==> config.mk <==
export PLATFORM = ihp-sg13g2
export DESIGN_NAME = sdl_video_pipe_flat
export DESIGN_NICKNAME = d
export VERILOG_FILES = /design/src/rtl/sdl_video_pipe_if.sv /design/src/rtl/sdl_video_pipe.sv /design/src/flat_wrapper.sv
export SDC_FILE = /design/constraint.sdc
export NUM_CORES = 1
export LEC_CHECK = 0
export BUFFER_PORTS_ARGS = -buffer_cell sg13g2_buf_4
export CAP_MARGIN = 25
export CELL_PAD_IN_SITES_DETAIL_PLACEMENT = 0
export CELL_PAD_IN_SITES_GLOBAL_PLACEMENT = 1
export CORE_MARGIN = 25
export CORE_UTILIZATION = 34
export DETAILED_ROUTE_END_ITERATION = 6
export MAX_ROUTING_LAYER = Metal4
export PLACE_DENSITY = 0.75
export SYNTH_ARGS = -nofsm -noshare
export SYNTH_HDL_FRONTEND = slang
export SYNTH_SLANG_ARGS = --single-unit
==> constraint.sdc <==
create_clock -name pixel_clk -period 4.3 [get_ports pixel_clk]
set_input_delay 0.645 -clock pixel_clk [delete_from_list [all_inputs] [get_ports pixel_clk]]
set_output_delay 0.645 -clock pixel_clk [all_outputs]
set_load 0.02 [all_outputs]
==> src/rtl/sdl_video_pipe_if.sv <==
// ---------------------------------------------------------------------------
// sdl_video_pipe_if
//   Bundles every non-clock signal of sdl_video_pipe: the renderer-facing
//   timing outputs, the colour returned by the renderer, and the aligned
//   SDL/VGA pixel outputs.
//   Parameters: HW/VW are the counter widths ($clog2 of H_TOTAL/V_TOTAL of the
//   attached pipe); IN_BITS/OUT_BITS are the per-channel colour widths.
//   Modports:
//     master - the video pipe (drives o_*, receives i_red/i_green/i_blue)
//     slave  - renderer + display side (receives o_*, drives colour)
// ---------------------------------------------------------------------------
interface sdl_video_pipe_if #(
  parameter int HW       = 10,
  parameter int VW       = 10,
  parameter int IN_BITS  = 4,
  parameter int OUT_BITS = 8
);
  // renderer side, undelayed
  logic [HW-1:0]       o_h_coord;
  logic [VW-1:0]       o_v_coord;
  logic                o_disp_enbl;
  logic                o_line_start;
  logic                o_frame_start;
  // colour for coordinates issued PIPE_LATENCY clocks earlier
  logic [IN_BITS-1:0]  i_red;
  logic [IN_BITS-1:0]  i_green;
  logic [IN_BITS-1:0]  i_blue;
  // display side, aligned with colour
  logic [HW-1:0]       o_sx;
  logic [VW-1:0]       o_sy;
  logic                o_de;
  logic                o_h_sync;
  logic                o_v_sync;
  logic [OUT_BITS-1:0] o_red;
  logic [OUT_BITS-1:0] o_green;
  logic [OUT_BITS-1:0] o_blue;

  modport master (
    output o_h_coord, o_v_coord, o_disp_enbl, o_line_start, o_frame_start,
    input  i_red, i_green, i_blue,
    output o_sx, o_sy, o_de, o_h_sync, o_v_sync, o_red, o_green, o_blue
  );

  modport slave (
    input  o_h_coord, o_v_coord, o_disp_enbl, o_line_start, o_frame_start,
    output i_red, i_green, i_blue,
    input  o_sx, o_sy, o_de, o_h_sync, o_v_sync, o_red, o_green, o_blue
  );
endinterface

==> src/rtl/sdl_video_pipe.sv <==
// ---------------------------------------------------------------------------
// sdl_video_pipe
//   Parametrised video timing generator with an aligned pixel output stage.
//   A free-running h/v counter produces coordinates, display enable, syncs and
//   line/frame pulses for the renderer. The same timing is delayed by
//   PIPE_LATENCY clocks so it lines up with the colour coming back from the
//   renderer, then one output register expands the colour to OUT_BITS and
//   blanks it outside the active area.
//   Ports:
//     pixel_clk - pixel clock
//     sim_rst   - asynchronous reset, active-high
//     vid       - sdl_video_pipe_if.master (timing, colour in, aligned out)
//   Latency: coordinate on vid.o_h/v_coord -> same pixel on vid.o_* is
//   PIPE_LATENCY+1 clocks.
// ---------------------------------------------------------------------------
module sdl_video_pipe #(
  parameter int H_ACTIVE     = 800,
  parameter int H_FP         = 24,
  parameter int H_SYNC       = 72,
  parameter int H_BP         = 128,
  parameter int V_ACTIVE     = 600,
  parameter int V_FP         = 1,
  parameter int V_SYNC       = 2,
  parameter int V_BP         = 22,
  parameter int HS_POL       = 1,
  parameter int VS_POL       = 1,
  parameter int PIPE_LATENCY = 2,
  parameter int IN_BITS      = 4,
  parameter int OUT_BITS     = 8
) (
  input  logic                  pixel_clk,
  input  logic                  sim_rst,
  sdl_video_pipe_if.master      vid
);

  localparam int H_TOTAL = H_ACTIVE + H_FP + H_SYNC + H_BP;
  localparam int V_TOTAL = V_ACTIVE + V_FP + V_SYNC + V_BP;
  localparam int HW      = $clog2(H_TOTAL);
  localparam int VW      = $clog2(V_TOTAL);

  // Window bounds kept 32-bit unsigned so a bound equal to H_TOTAL still fits.
  localparam logic [31:0] H_ACT_END = 32'(H_ACTIVE);
  localparam logic [31:0] HS_START  = 32'(H_ACTIVE + H_FP);
  localparam logic [31:0] HS_END    = 32'(H_ACTIVE + H_FP + H_SYNC);
  localparam logic [31:0] V_ACT_END = 32'(V_ACTIVE);
  localparam logic [31:0] VS_START  = 32'(V_ACTIVE + V_FP);
  localparam logic [31:0] VS_END    = 32'(V_ACTIVE + V_FP + V_SYNC);

  localparam logic HS_ACT = (HS_POL != 0);
  localparam logic VS_ACT = (VS_POL != 0);

  if (OUT_BITS < IN_BITS || H_SYNC == 0 || V_SYNC == 0 ||
      PIPE_LATENCY < 0 || PIPE_LATENCY > 15) begin : g_bad_params
    $error("sdl_video_pipe: illegal parameter combination");
  end

  typedef struct packed {
    logic [HW-1:0] h;
    logic [VW-1:0] v;
    logic          de;
    logic          hs;
    logic          vs;
  } tap_t;

  localparam tap_t TAP_RST = '{h: '0, v: '0, de: 1'b0, hs: ~HS_ACT, vs: ~VS_ACT};

  // Replicate the input code MSB-first until OUT_BITS are filled, so full
  // scale maps to full scale (4'hF -> 8'hFF) and zero stays zero.
  function automatic logic [OUT_BITS-1:0] expand(input logic [IN_BITS-1:0] c);
    logic [OUT_BITS-1:0] r;
    r = '0;
    for (int i = 0; i < OUT_BITS; i++) begin
      r[OUT_BITS-1-i] = c[IN_BITS-1-(i % IN_BITS)];
    end
    return r;
  endfunction

  logic [HW-1:0] h_p0;
  logic [VW-1:0] v_p0;
  logic          de_p0;
  logic          hs_p0;
  logic          vs_p0;
  logic          ls_p0;
  logic          fs_p0;

  logic [HW-1:0] h_nxt;
  logic [VW-1:0] v_nxt;
  logic [31:0]   h_nxt32;
  logic [31:0]   v_nxt32;

  always_comb begin
    h_nxt = h_p0 + HW'(1);
    v_nxt = v_p0;
    if (h_p0 == HW'(H_TOTAL - 1)) begin
      h_nxt = '0;
      v_nxt = (v_p0 == VW'(V_TOTAL - 1)) ? '0 : v_p0 + VW'(1);
    end
    h_nxt32 = 32'(h_nxt);
    v_nxt32 = 32'(v_nxt);
  end

  // ---- stage p0: counters plus flags decoded from the next count ----
  // Flags are registered alongside the counters so they stay 0 while reset is
  // held, even though the counters themselves sit at (0,0).
  always_ff @(posedge pixel_clk or posedge sim_rst) begin
    if (sim_rst) begin
      h_p0  <= '0;
      v_p0  <= '0;
      de_p0 <= 1'b0;
      ls_p0 <= 1'b0;
      fs_p0 <= 1'b0;
      hs_p0 <= ~HS_ACT;
      vs_p0 <= ~VS_ACT;
    end else begin
      h_p0  <= h_nxt;
      v_p0  <= v_nxt;
      de_p0 <= (h_nxt32 < H_ACT_END) && (v_nxt32 < V_ACT_END);
      ls_p0 <= (h_nxt == '0);
      fs_p0 <= (h_nxt == '0) && (v_nxt == '0);
      hs_p0 <= ((h_nxt32 >= HS_START) && (h_nxt32 < HS_END)) ? HS_ACT : ~HS_ACT;
      vs_p0 <= ((v_nxt32 >= VS_START) && (v_nxt32 < VS_END)) ? VS_ACT : ~VS_ACT;
    end
  end

  assign vid.o_h_coord     = h_p0;
  assign vid.o_v_coord     = v_p0;
  assign vid.o_disp_enbl   = de_p0;
  assign vid.o_line_start  = ls_p0;
  assign vid.o_frame_start = fs_p0;

  tap_t cur_p0;
  tap_t tail_p1;

  assign cur_p0 = {h_p0, v_p0, de_p0, hs_p0, vs_p0};

  // ---- stage p1: PIPE_LATENCY-deep delay matching the renderer ----
  if (PIPE_LATENCY == 0) begin : g_no_delay
    assign tail_p1 = cur_p0;
  end else begin : g_delay
    tap_t dly_p1 [PIPE_LATENCY];

    always_ff @(posedge pixel_clk or posedge sim_rst) begin
      if (sim_rst) begin
        for (int i = 0; i < PIPE_LATENCY; i++) dly_p1[i] <= TAP_RST;
      end else begin
        dly_p1[0] <= cur_p0;
        for (int i = 1; i < PIPE_LATENCY; i++) dly_p1[i] <= dly_p1[i-1];
      end
    end

    assign tail_p1 = dly_p1[PIPE_LATENCY-1];
  end

  // ---- stage p2: output register, colour sampled on the same edge ----
  always_ff @(posedge pixel_clk or posedge sim_rst) begin
    if (sim_rst) begin
      vid.o_sx     <= '0;
      vid.o_sy     <= '0;
      vid.o_de     <= 1'b0;
      vid.o_h_sync <= ~HS_ACT;
      vid.o_v_sync <= ~VS_ACT;
      vid.o_red    <= '0;
      vid.o_green  <= '0;
      vid.o_blue   <= '0;
    end else begin
      vid.o_sx     <= tail_p1.h;
      vid.o_sy     <= tail_p1.v;
      vid.o_de     <= tail_p1.de;
      vid.o_h_sync <= tail_p1.hs;
      vid.o_v_sync <= tail_p1.vs;
      vid.o_red    <= tail_p1.de ? expand(vid.i_red)   : '0;
      vid.o_green  <= tail_p1.de ? expand(vid.i_green) : '0;
      vid.o_blue   <= tail_p1.de ? expand(vid.i_blue)  : '0;
    end
  end

endmodule
==> src/flat_wrapper.sv <==
// flat-port wrapper written by rule: the top's interface ports become plain ports
module sdl_video_pipe_flat 
#(
  parameter int H_ACTIVE     = 800,
  parameter int H_FP         = 24,
  parameter int H_SYNC       = 72,
  parameter int H_BP         = 128,
  parameter int V_ACTIVE     = 600,
  parameter int V_FP         = 1,
  parameter int V_SYNC       = 2,
  parameter int V_BP         = 22,
  parameter int HS_POL       = 1,
  parameter int VS_POL       = 1,
  parameter int PIPE_LATENCY = 2,
  parameter int IN_BITS      = 4,
  parameter int OUT_BITS     = 8
)
  (pixel_clk, sim_rst, vid_o_h_coord, vid_o_v_coord, vid_o_disp_enbl, vid_o_line_start, vid_o_frame_start, vid_i_red, vid_i_green, vid_i_blue, vid_o_sx, vid_o_sy, vid_o_de, vid_o_h_sync, vid_o_v_sync, vid_o_red, vid_o_green, vid_o_blue);
  sdl_video_pipe_if #(.IN_BITS(IN_BITS), .OUT_BITS(OUT_BITS)) vid_i ();
  input  logic pixel_clk;
  input  logic sim_rst;
  output wire logic [$bits(vid_i.o_h_coord)-1:0] vid_o_h_coord;
  output wire logic [$bits(vid_i.o_v_coord)-1:0] vid_o_v_coord;
  output wire logic [$bits(vid_i.o_disp_enbl)-1:0] vid_o_disp_enbl;
  output wire logic [$bits(vid_i.o_line_start)-1:0] vid_o_line_start;
  output wire logic [$bits(vid_i.o_frame_start)-1:0] vid_o_frame_start;
  input wire logic [$bits(vid_i.i_red)-1:0] vid_i_red;
  input wire logic [$bits(vid_i.i_green)-1:0] vid_i_green;
  input wire logic [$bits(vid_i.i_blue)-1:0] vid_i_blue;
  output wire logic [$bits(vid_i.o_sx)-1:0] vid_o_sx;
  output wire logic [$bits(vid_i.o_sy)-1:0] vid_o_sy;
  output wire logic [$bits(vid_i.o_de)-1:0] vid_o_de;
  output wire logic [$bits(vid_i.o_h_sync)-1:0] vid_o_h_sync;
  output wire logic [$bits(vid_i.o_v_sync)-1:0] vid_o_v_sync;
  output wire logic [$bits(vid_i.o_red)-1:0] vid_o_red;
  output wire logic [$bits(vid_i.o_green)-1:0] vid_o_green;
  output wire logic [$bits(vid_i.o_blue)-1:0] vid_o_blue;
  assign vid_o_h_coord = vid_i.o_h_coord;
  assign vid_o_v_coord = vid_i.o_v_coord;
  assign vid_o_disp_enbl = vid_i.o_disp_enbl;
  assign vid_o_line_start = vid_i.o_line_start;
  assign vid_o_frame_start = vid_i.o_frame_start;
  assign vid_i.i_red = vid_i_red;
  assign vid_i.i_green = vid_i_green;
  assign vid_i.i_blue = vid_i_blue;
  assign vid_o_sx = vid_i.o_sx;
  assign vid_o_sy = vid_i.o_sy;
  assign vid_o_de = vid_i.o_de;
  assign vid_o_h_sync = vid_i.o_h_sync;
  assign vid_o_v_sync = vid_i.o_v_sync;
  assign vid_o_red = vid_i.o_red;
  assign vid_o_green = vid_i.o_green;
  assign vid_o_blue = vid_i.o_blue;
  sdl_video_pipe #(.H_ACTIVE(H_ACTIVE), .H_FP(H_FP), .H_SYNC(H_SYNC), .H_BP(H_BP), .V_ACTIVE(V_ACTIVE), .V_FP(V_FP), .V_SYNC(V_SYNC), .V_BP(V_BP), .HS_POL(HS_POL), .VS_POL(VS_POL), .PIPE_LATENCY(PIPE_LATENCY), .IN_BITS(IN_BITS), .OUT_BITS(OUT_BITS)) u_core (.pixel_clk(pixel_clk), .sim_rst(sim_rst), .vid(vid_i));
endmodule
==> results of run 1 <==
[power by group]
part	internal, W	switching [W]
registers	0.00131	0.00000197
logic	0.0000198	0.0000234
clock network	0.000284	0.000209
[kinds of logic (layout without fill, tap and decap cells)]
family,count (synthesis),in the layout
xor gates and xnor gates,19,19
AOI/OAI and AO/OA,12,12
DFF,106,106
and+or+nand+nor,62,62
buffers and inverters,22,133
[cell type report]
class                      count  area (sq um)  share of cell area (%)
clock buffer                  17           392                    4.90
clock inverter                 6          32.7                   0.408
inverter                       9          49.0                   0.612
multi-input combinational     93          1000                    12.5
sequential                   106          5190                    64.9
timing repair buffer         101          1340                    16.7
[through the flow]
| step | cell area [sq um] | cells | utilization [%] | setup WS (ns) |
|---|---|---|---|---|
| 2_1_floorplan | 6340 | 221 | - | 1.63 |
| 3_3_place_gp | 7580 | 309 | 42.2 | 2.24 |
| 3_5_place_dp | 7580 | 309 | 42.2 | 2.17 |
| 4_1_cts | 8000 | 332 | 44.5 | 2.52 |
| 5_1_grt | 8000 | 332 | 44.5 | 2.41 |
| 6_report | 8000 | 332 | 44.5 | 2.54 |
[layer usage]
metal   track usage (%)  wire, um
Metal5                -         0
Metal4                0        39
Metal3             5.84      4180
Metal2             9.43      5000
[cell usage after synthesis]
library cell,count,area share [%]
a221oi_1,3,0.69
nor4_2,1,0.34
or2_1,1,0.14
xor2_1,6,1.4
nand3_1,5,0.72
and2_1,15,2.1
o21ai_1,4,0.57
nand4_1,7,1.2
inv_1,9,0.77
and4_1,3,0.69
nor2_1,12,1.4
xnor2_1,13,3.0
buf_1,13,1.5
dfrbpq_1,106,82
and3_1,4,0.80
a21oi_1,4,0.57
a21o_1,1,0.20
nor4_1,4,0.69
nor3_1,1,0.14
nand2b_2,1,0.23
nand2_1,8,0.92
[flip-flops by register name (all words and copies together), names as in the netlist, 4 cells and up]
signal	cells
u_core.g_delay.dly_p1	46
u_core.vid.o_h_coord	10
u_core.vid.o_sx	10
u_core.vid.o_sy	10
u_core.vid.o_v_coord	10
u_core.vid.o_blue	4
u_core.vid.o_green	4
u_core.vid.o_red	4
[worst max-delay path: stages]
cell and delay (ns):
buf_4 0.06, inv_1 0.14, buf_1 0.20, buf_1 0.19, buf_1 0.20, buf_1 0.23, buf_1 0.25
[how the worst min path moves through the flow]
stage	slack [ns]	end
after floorplan	0.18	u_core.g_delay.dly_p1[0]
after global placement	0.18	u_core.vid.o_sx[0]
after detailed placement	0.18	u_core.g_delay.dly_p1[11]
after CTS	0.19	u_core.vid.o_sx[8]
after global routing	0.19	u_core.g_delay.dly_p1[18]
final	0.19	u_core.vid.o_sy[8]
[layout by cell type (no fill, tap or decap), drive strengths merged, types with 6 or more instances in the layout]
cell      n
nand4     7
and2     15
dfrbpq  106
nor2     12
inv      15
xnor2    13
buf     118
nand2     8
xor2      6
==> flow_summary_export.csv, run 1 <==
group,metric,value,unit
status,outcome,"finished, violations left",
status,violations,"fanout limit",
timing,finalCritPeriodShare,40.9,%
critical_path,timing.rr.end,"u_core.vid.o_disp_enbl",
timing,holdWs,0.193,ns
synthesis,yosysUniqueCellTypes,21,
layout,drive_gt1_share,30.7,%
drt,dr.first_iter.drc_count,80,
grt,grt_overflow,0,
clock_tree,cts.sinks,106,
power_and_ir_drop,totalPowerFinal,0.00185,W
clock_tree,cts_buffer_depth,2,
worst_hold_path,hold_class,"reg2reg",
synthesis,yosys.area_share.simple,9.39,%
synthesis,synthMuxAreaShare,0,%
critical_path,regToRegSetupSlack,2.63,ns
die,ios,84,
layout,nNetsFinal,342,
critical_path,endpoint,"u_core.g_delay.dly_p1[10]",
synthesis,synth_seq_cells,106,
power_and_ir_drop,power.leakage,688,nW
critical_path,critPathKind,"in2async",
drt,drt-total-wl,9210,um
die,initial_core_util,35.3,%
worst_hold_path,holdPathStages,0,
clock_tree,clk_latency,0.33,ns
clock_tree,cts_setup_buffers,0,
drt,num_vias,1881,
grt,grt_pass1_wl,14000,um
synthesis,synth_xor_area_share,4.35,%
flow_run,drv_cap,0,
clock_tree,numCtsBuffers,17,
placement,gp_congestion,0.648,
critical_path,startpoint_type,"input port",
critical_path,r2r_cells,5,
layout,fill_cells,997,
layout,num_antenna_cells,0,
die,std_cell_rows,35,
clock_tree,path_clk_slew,0.03,ns
timing,slew_headroom,85.8,%
timing,tns,0,ns
critical_path,setup.worst_path.end_class,"async pin",
synthesis,syn-num-nets,235,
synthesis,synth_comb_area_leader,"simple AND/OR/NAND/NOR gates",
critical_path,critical_path_required,4.45,ns
timing,slew_violations,0,
synthesis,syn-mean-instance-area,28.7,sq um
grt,grt_use_total,5.15,%
timing,layout_min_cycle_time,1.76,ns
placement,io_buffer_count,83,
synthesis,syn_inst,221,
timing,fin_skew,0.00300,ns
die,dieArea,0.0348,sq mm
synthesis,seq_area_frac_synth,82.0,%
die,die_w,187,um
timing,max_freq,569,MHz
drt,drtPass1Iterations,4,
clock_tree,cts_hold_buf,0,
layout,area_growth,26.3,%
clock_tree,cts_tree,"built",
power_and_ir_drop,cellPowerDensity,231,mW/mm^2
critical_path,startpoint,"sim_rst",
drt,drc,0,
placement,dp_hpwl,7290,um
grt,grt_pass1_vias,1997,
timing,worst_pin_slew,0.356,ns
critical_path,critPathMaxFanout,8,
timing,setup_viol,0,
synthesis,synth_compound_area_share,2.03,%
drt,routedWlPerCell,27.8,um
die,n_tap_cell,0,
power_and_ir_drop,ir_drop,2.38,mV
worst_hold_path,min_from,"u_core.g_delay.dly_p1[11]",
timing,rsz0062_at_grt,"no",
critical_path,crit_arrival,1.91,ns
grt,antenna_found_initial,0,
clock_tree,htree_levels,4,
grt,grt_max_degree,17,
critical_path,rr_startpoint,"u_core.vid.o_h_coord[0]",
timing,hold_violations,0,
clock_tree,cts.repair.resized,0,
clock_tree,cts_root_buf,"buf_4",
drt,ant_nets,0,
die,core,0.0180,sq mm
synthesis,netlist_area,0.00634,sq mm
timing,drv_fanout,1,
drt,viasPerCell,5.67,
die,die_h,187,um
synthesis,yosysWarningCount,1,
(Power assumes the default switching activity.)
==> inputs of run 2 (changes only) <==
- ABC_AREA: default -> 1
- PLACE_DENSITY: 0.75 -> 0.76
- clock period: 4.3 -> 1.7 ns (I/O delays scaled with it)
==> run 2 against run 1 <==
Effect of this change:
- the flow still finishes with violations (fanout limit)
- total power grew to 2.6 times the previous value
- utilization is 1.5 points higher
- critical path type is now reg2reg
- die area shrank 0.61%
- cell count is 15% higher
==> flow_summary_export.csv, run 2 <==
group,metric,value,unit
power_and_ir_drop,clkPwrFrac,28.0,%
synthesis,synth_top_cell_area_share,82.6,%
die,std_cell_rows,35,
clock_tree,cts.sinks,106,
layout,seqCellArea,0.00520,sq mm
clock_tree,htree_levels,4,
clock_tree,clk_latency,0.34,ns
critical_path,rr_startpoint,"u_core.vid.o_h_coord[1]",
power_and_ir_drop,sequentialPowerShare,69.7,%
die,initial_core_util,35.1,%
status,outcome,"finished, violations left",
synthesis,netlist_area,0.00628,sq mm
critical_path,r2r_cells,13,
power_and_ir_drop,cellPowerDensity,578,mW/mm^2
die,core,0.0179,sq mm
critical_path,setup.worst_path.end_class,"register",
drt,drt-total-wl,9490,um
status,violations,"fanout limit",
layout,layout_common_cells,"dfrbpq_1 (101), buf_4 (84), buf_1 (48), inv_1 (38), nand2_1 (22)",
layout,fill_cells,1020,
critical_path,startpoint,"u_core.vid.o_h_coord[1]",
critical_path,startpoint_type,"register",
power_and_ir_drop,power.switching,0.000620,W
placement,dpl_cell_area,0.00757,sq mm
timing,setup_viol,0,
critical_path,critical_path_required,1.91,ns
timing,slew_violations,0,
clock_tree,cts_tree,"built",
layout,drive_gt1_share,32.6,%
synthesis,syn-num-nets,253,
placement,io_buffer_count,83,
layout,final_cells,383,
power_and_ir_drop,power.leakage,662,nW
placement,dp.cells,332,
synthesis,syn-mean-instance-area,26.3,sq um
timing,fin_skew,0.00804,ns
critical_path,crit_arrival,1.84,ns
grt,grt_pass1_wl,14400,um
drt,drtPass1Iterations,4,
grt,antenna_found_initial,0,
layout,largest_reg_flops,46,
critical_path,regToRegSetupSlack,0.07,ns
critical_path,critPathKind,"reg2reg",
clock_tree,cts_buffer_depth,2,
drt,routedWlPerCell,24.8,um
layout,area_growth,31.2,%
synthesis,synth_area_leaders,"dfrbpq_1 (83%), inv_1 (3.0%), nand2_1 (2.9%)",
synthesis,synthMuxAreaShare,0,%
synthesis,synth_area_leader_cell,"dfrbpq_1",
layout,final_common_cell,"dfrbpq_1",
layout,largest-register,"u_core.g_delay.dly_p1",
critical_path,cpMaxStageDelayCell,"dfrbpq_2",
power_and_ir_drop,p_sw_share,13.0,%
timing,finalCritPeriodShare,96.0,%
drt,viasPerCell,5.10,
critical_path,crit_top_cell,"nor3_2",
grt,grt_max_degree,17,
synthesis,synth_seq_cells,106,
grt,grt_use_total,5.37,%
power_and_ir_drop,combPwrFrac,2.3,%
drt,drc,0,
layout,num_antenna_cells,0,
worst_hold_path,min_from,"vid_i_blue[2]",
die,n_tap_cell,0,
timing,worst_pin_slew,0.215,ns
clock_tree,path_clk_slew,0.04,ns
die,dieArea,0.0346,sq mm
timing,layout_min_cycle_time,1.63,ns
power_and_ir_drop,ir_drop,6.20,mV
synthesis,synth_compound_area_share,1.65,%
critical_path,endpoint,"u_core.vid.o_frame_start",
drt,num_vias,1952,
layout,design_area,0.00824,sq mm
placement,dp_hpwl,7300,um
critical_path,critPathMaxFanout,4,
layout,final_util,46.0,%
grt,grt_pass1_vias,2022,
timing,slew_headroom,91.4,%
synthesis,yosys.cell_count.top_type,"dfrbpq_1",
critical_path,crit_buf_inv,3,
placement,dp_slack,-0.0332,ns
synthesis,seq_area_frac_synth,82.6,%
critical_path,path_cells,"nand2_2 -> nor3_2 -> nand4_1 -> nor3_2 -> nand4_1 -> buf_2 -> nor3_2 -> nand3_1 -> buf_1 -> nand2_2 -> nand2_2 -> buf_1 -> nor3_2",
drt,ant_nets,0,
flow_run,drv_cap,0,
grt,grt_overflow,0,
synthesis,syn_inst,239,
worst_hold_path,hold_class,"in2reg",
drt,dr.first_iter.drc_count,65,
die,ios,84,
placement,gp_congestion,0.707,
clock_tree,cts_hold_buf,0,
synthesis,ys.flop_type,"dfrbpq_1",
synthesis,yosys.area_share.simple,9.33,%
synthesis,yosys-top-cells-count,"dfrbpq_1 (106), inv_1 (35), nand2_1 (25), buf_1 (13), nor2_1 (8)",
synthesis,synth_comb_area_leader,"simple AND/OR/NAND/NOR gates",
critical_path,critical-path-top-delay-family,"simple AND/OR/NAND/NOR gates",
synthesis,yosysWarningCount,1,
timing,rsz0062_at_grt,"yes",
layout,multi_input_area,838,sq um
synthesis,yosysUniqueCellTypes,20,
die,die_h,186,um
timing,max_freq,613,MHz
critical_path,crit_path_max_incr_delay,0.20,ns
critical_path,timing.rr.end,"u_core.vid.o_frame_start",
layout,nNetsFinal,384,
clock_tree,numCtsBuffers,17,
power_and_ir_drop,p_int,0.00415,W
timing,drv_fanout,1,
timing,hold_violations,0,
timing,fin_ws,0.0676,ns
power_and_ir_drop,totalPowerFinal,0.00477,W
synthesis,synth_xor_area_share,1.85,%
die,die_w,186,um
clock_tree,cts_root_buf,"buf_4",
critical_path,worst-path-stages,13,
[run 2: cell types whose count changed in the layout (fill, tap and decap cells not counted), moves of 4 or more]
| cell | before | now |
|---|---|---|
| dfrbpq_2 | 0 | 5 |
| buf_1 | 18 | 48 |
| nor3_2 | 0 | 6 |
| xnor2_1 | 13 | 3 |
| and2_1 | 15 | 2 |
| nor2b_1 | 0 | 4 |
| nor2_1 | 12 | 7 |
| nand2_2 | 0 | 6 |
| dfrbpq_1 | 106 | 101 |
| inv_1 | 15 | 38 |
| nand2_1 | 8 | 22 |
| and3_1 | 4 | 0 |
[run 2: worst min path at each step]
stage | slack, ns | cells after the start | end
final | 0.06 | 3 | u_core.vid.o_blue[6]
after detailed placement | 0.18 | 0 | u_core.g_delay.dly_p1[2]
after floorplan | 0.18 | 0 | u_core.g_delay.dly_p1[0]
after global routing | 0.02 | 3 | u_core.vid.o_blue[6]
after global placement | 0.18 | 0 | u_core.g_delay.dly_p1[9]
after CTS | 0.04 | 3 | u_core.vid.o_blue[6]
[run 2: cell type report]
| cell class | instances | area share, % |
|---|---|---|
| flip-flops and latches | 106 | 63.1 |
| repair buffers | 125 | 18.4 |
| multi-input cells | 85 | 10.2 |
| clock buffers | 26 | 5.55 |
| inverters | 35 | 2.38 |
| clock inverters | 6 | 0.396 |
[run 2: what timing repair did]
action,in CTS,in global routing
resized for setup,0,12
setup endpoints to repair,3,4
setup buffers,5,14
pin swaps,3,9
[run 2: per-layer routing]
| metal | vias up | part of all wire [%] | global-route usage [%] | wire length (um) |
|---|---|---|---|---|
| Metal1 | 1101 | - | - | - |
| Metal5 | - | 0 | - | 0 |
| Metal3 | 13 | 42 | 5.77 | 4010 |
| Metal2 | 838 | 58 | 10.2 | 5470 |
| Metal4 | 0 | 0.22 | 0 | 21 |
[run 2: stage by stage]
step | setup TNS (ns) | hold WS, ns
2_1_floorplan | -0.0387 | 0.184
3_3_place_gp | 0 | 0.184
3_5_place_dp | -0.0332 | 0.184
4_1_cts | 0 | 0.0438
5_1_grt | -0.299 | 0.0182
6_report | 0 | 0.0599
[run 2: worst register-to-register path, delay by kind of cell (launching register included)]
kind	cells	stage delay [ns]
AND/OR/NAND/NOR	10	1.02
buffers and inverters	3	0.30
flip-flops	1	0.20
[run 2: logic make-up after synthesis]
| group | Yosys count |
|---|---|
| compound gates | 11 |
| buf+inv | 48 |
| flops | 106 |
| xor+xnor | 8 |
| simple gates | 66 |
[run 2: power by group through the flow]
stage / combinational [W] / clock (W) / sequential, W
floorplan: 0.0000427 / 0 / 0.00337
global placement: 0.000111 / 0 / 0.00336
detailed placement: 0.000113 / 0 / 0.00336
CTS: 0.000113 / 0.00138 / 0.00332
global route: 0.000121 / 0.00147 / 0.00332
finish: 0.000110 / 0.00133 / 0.00332
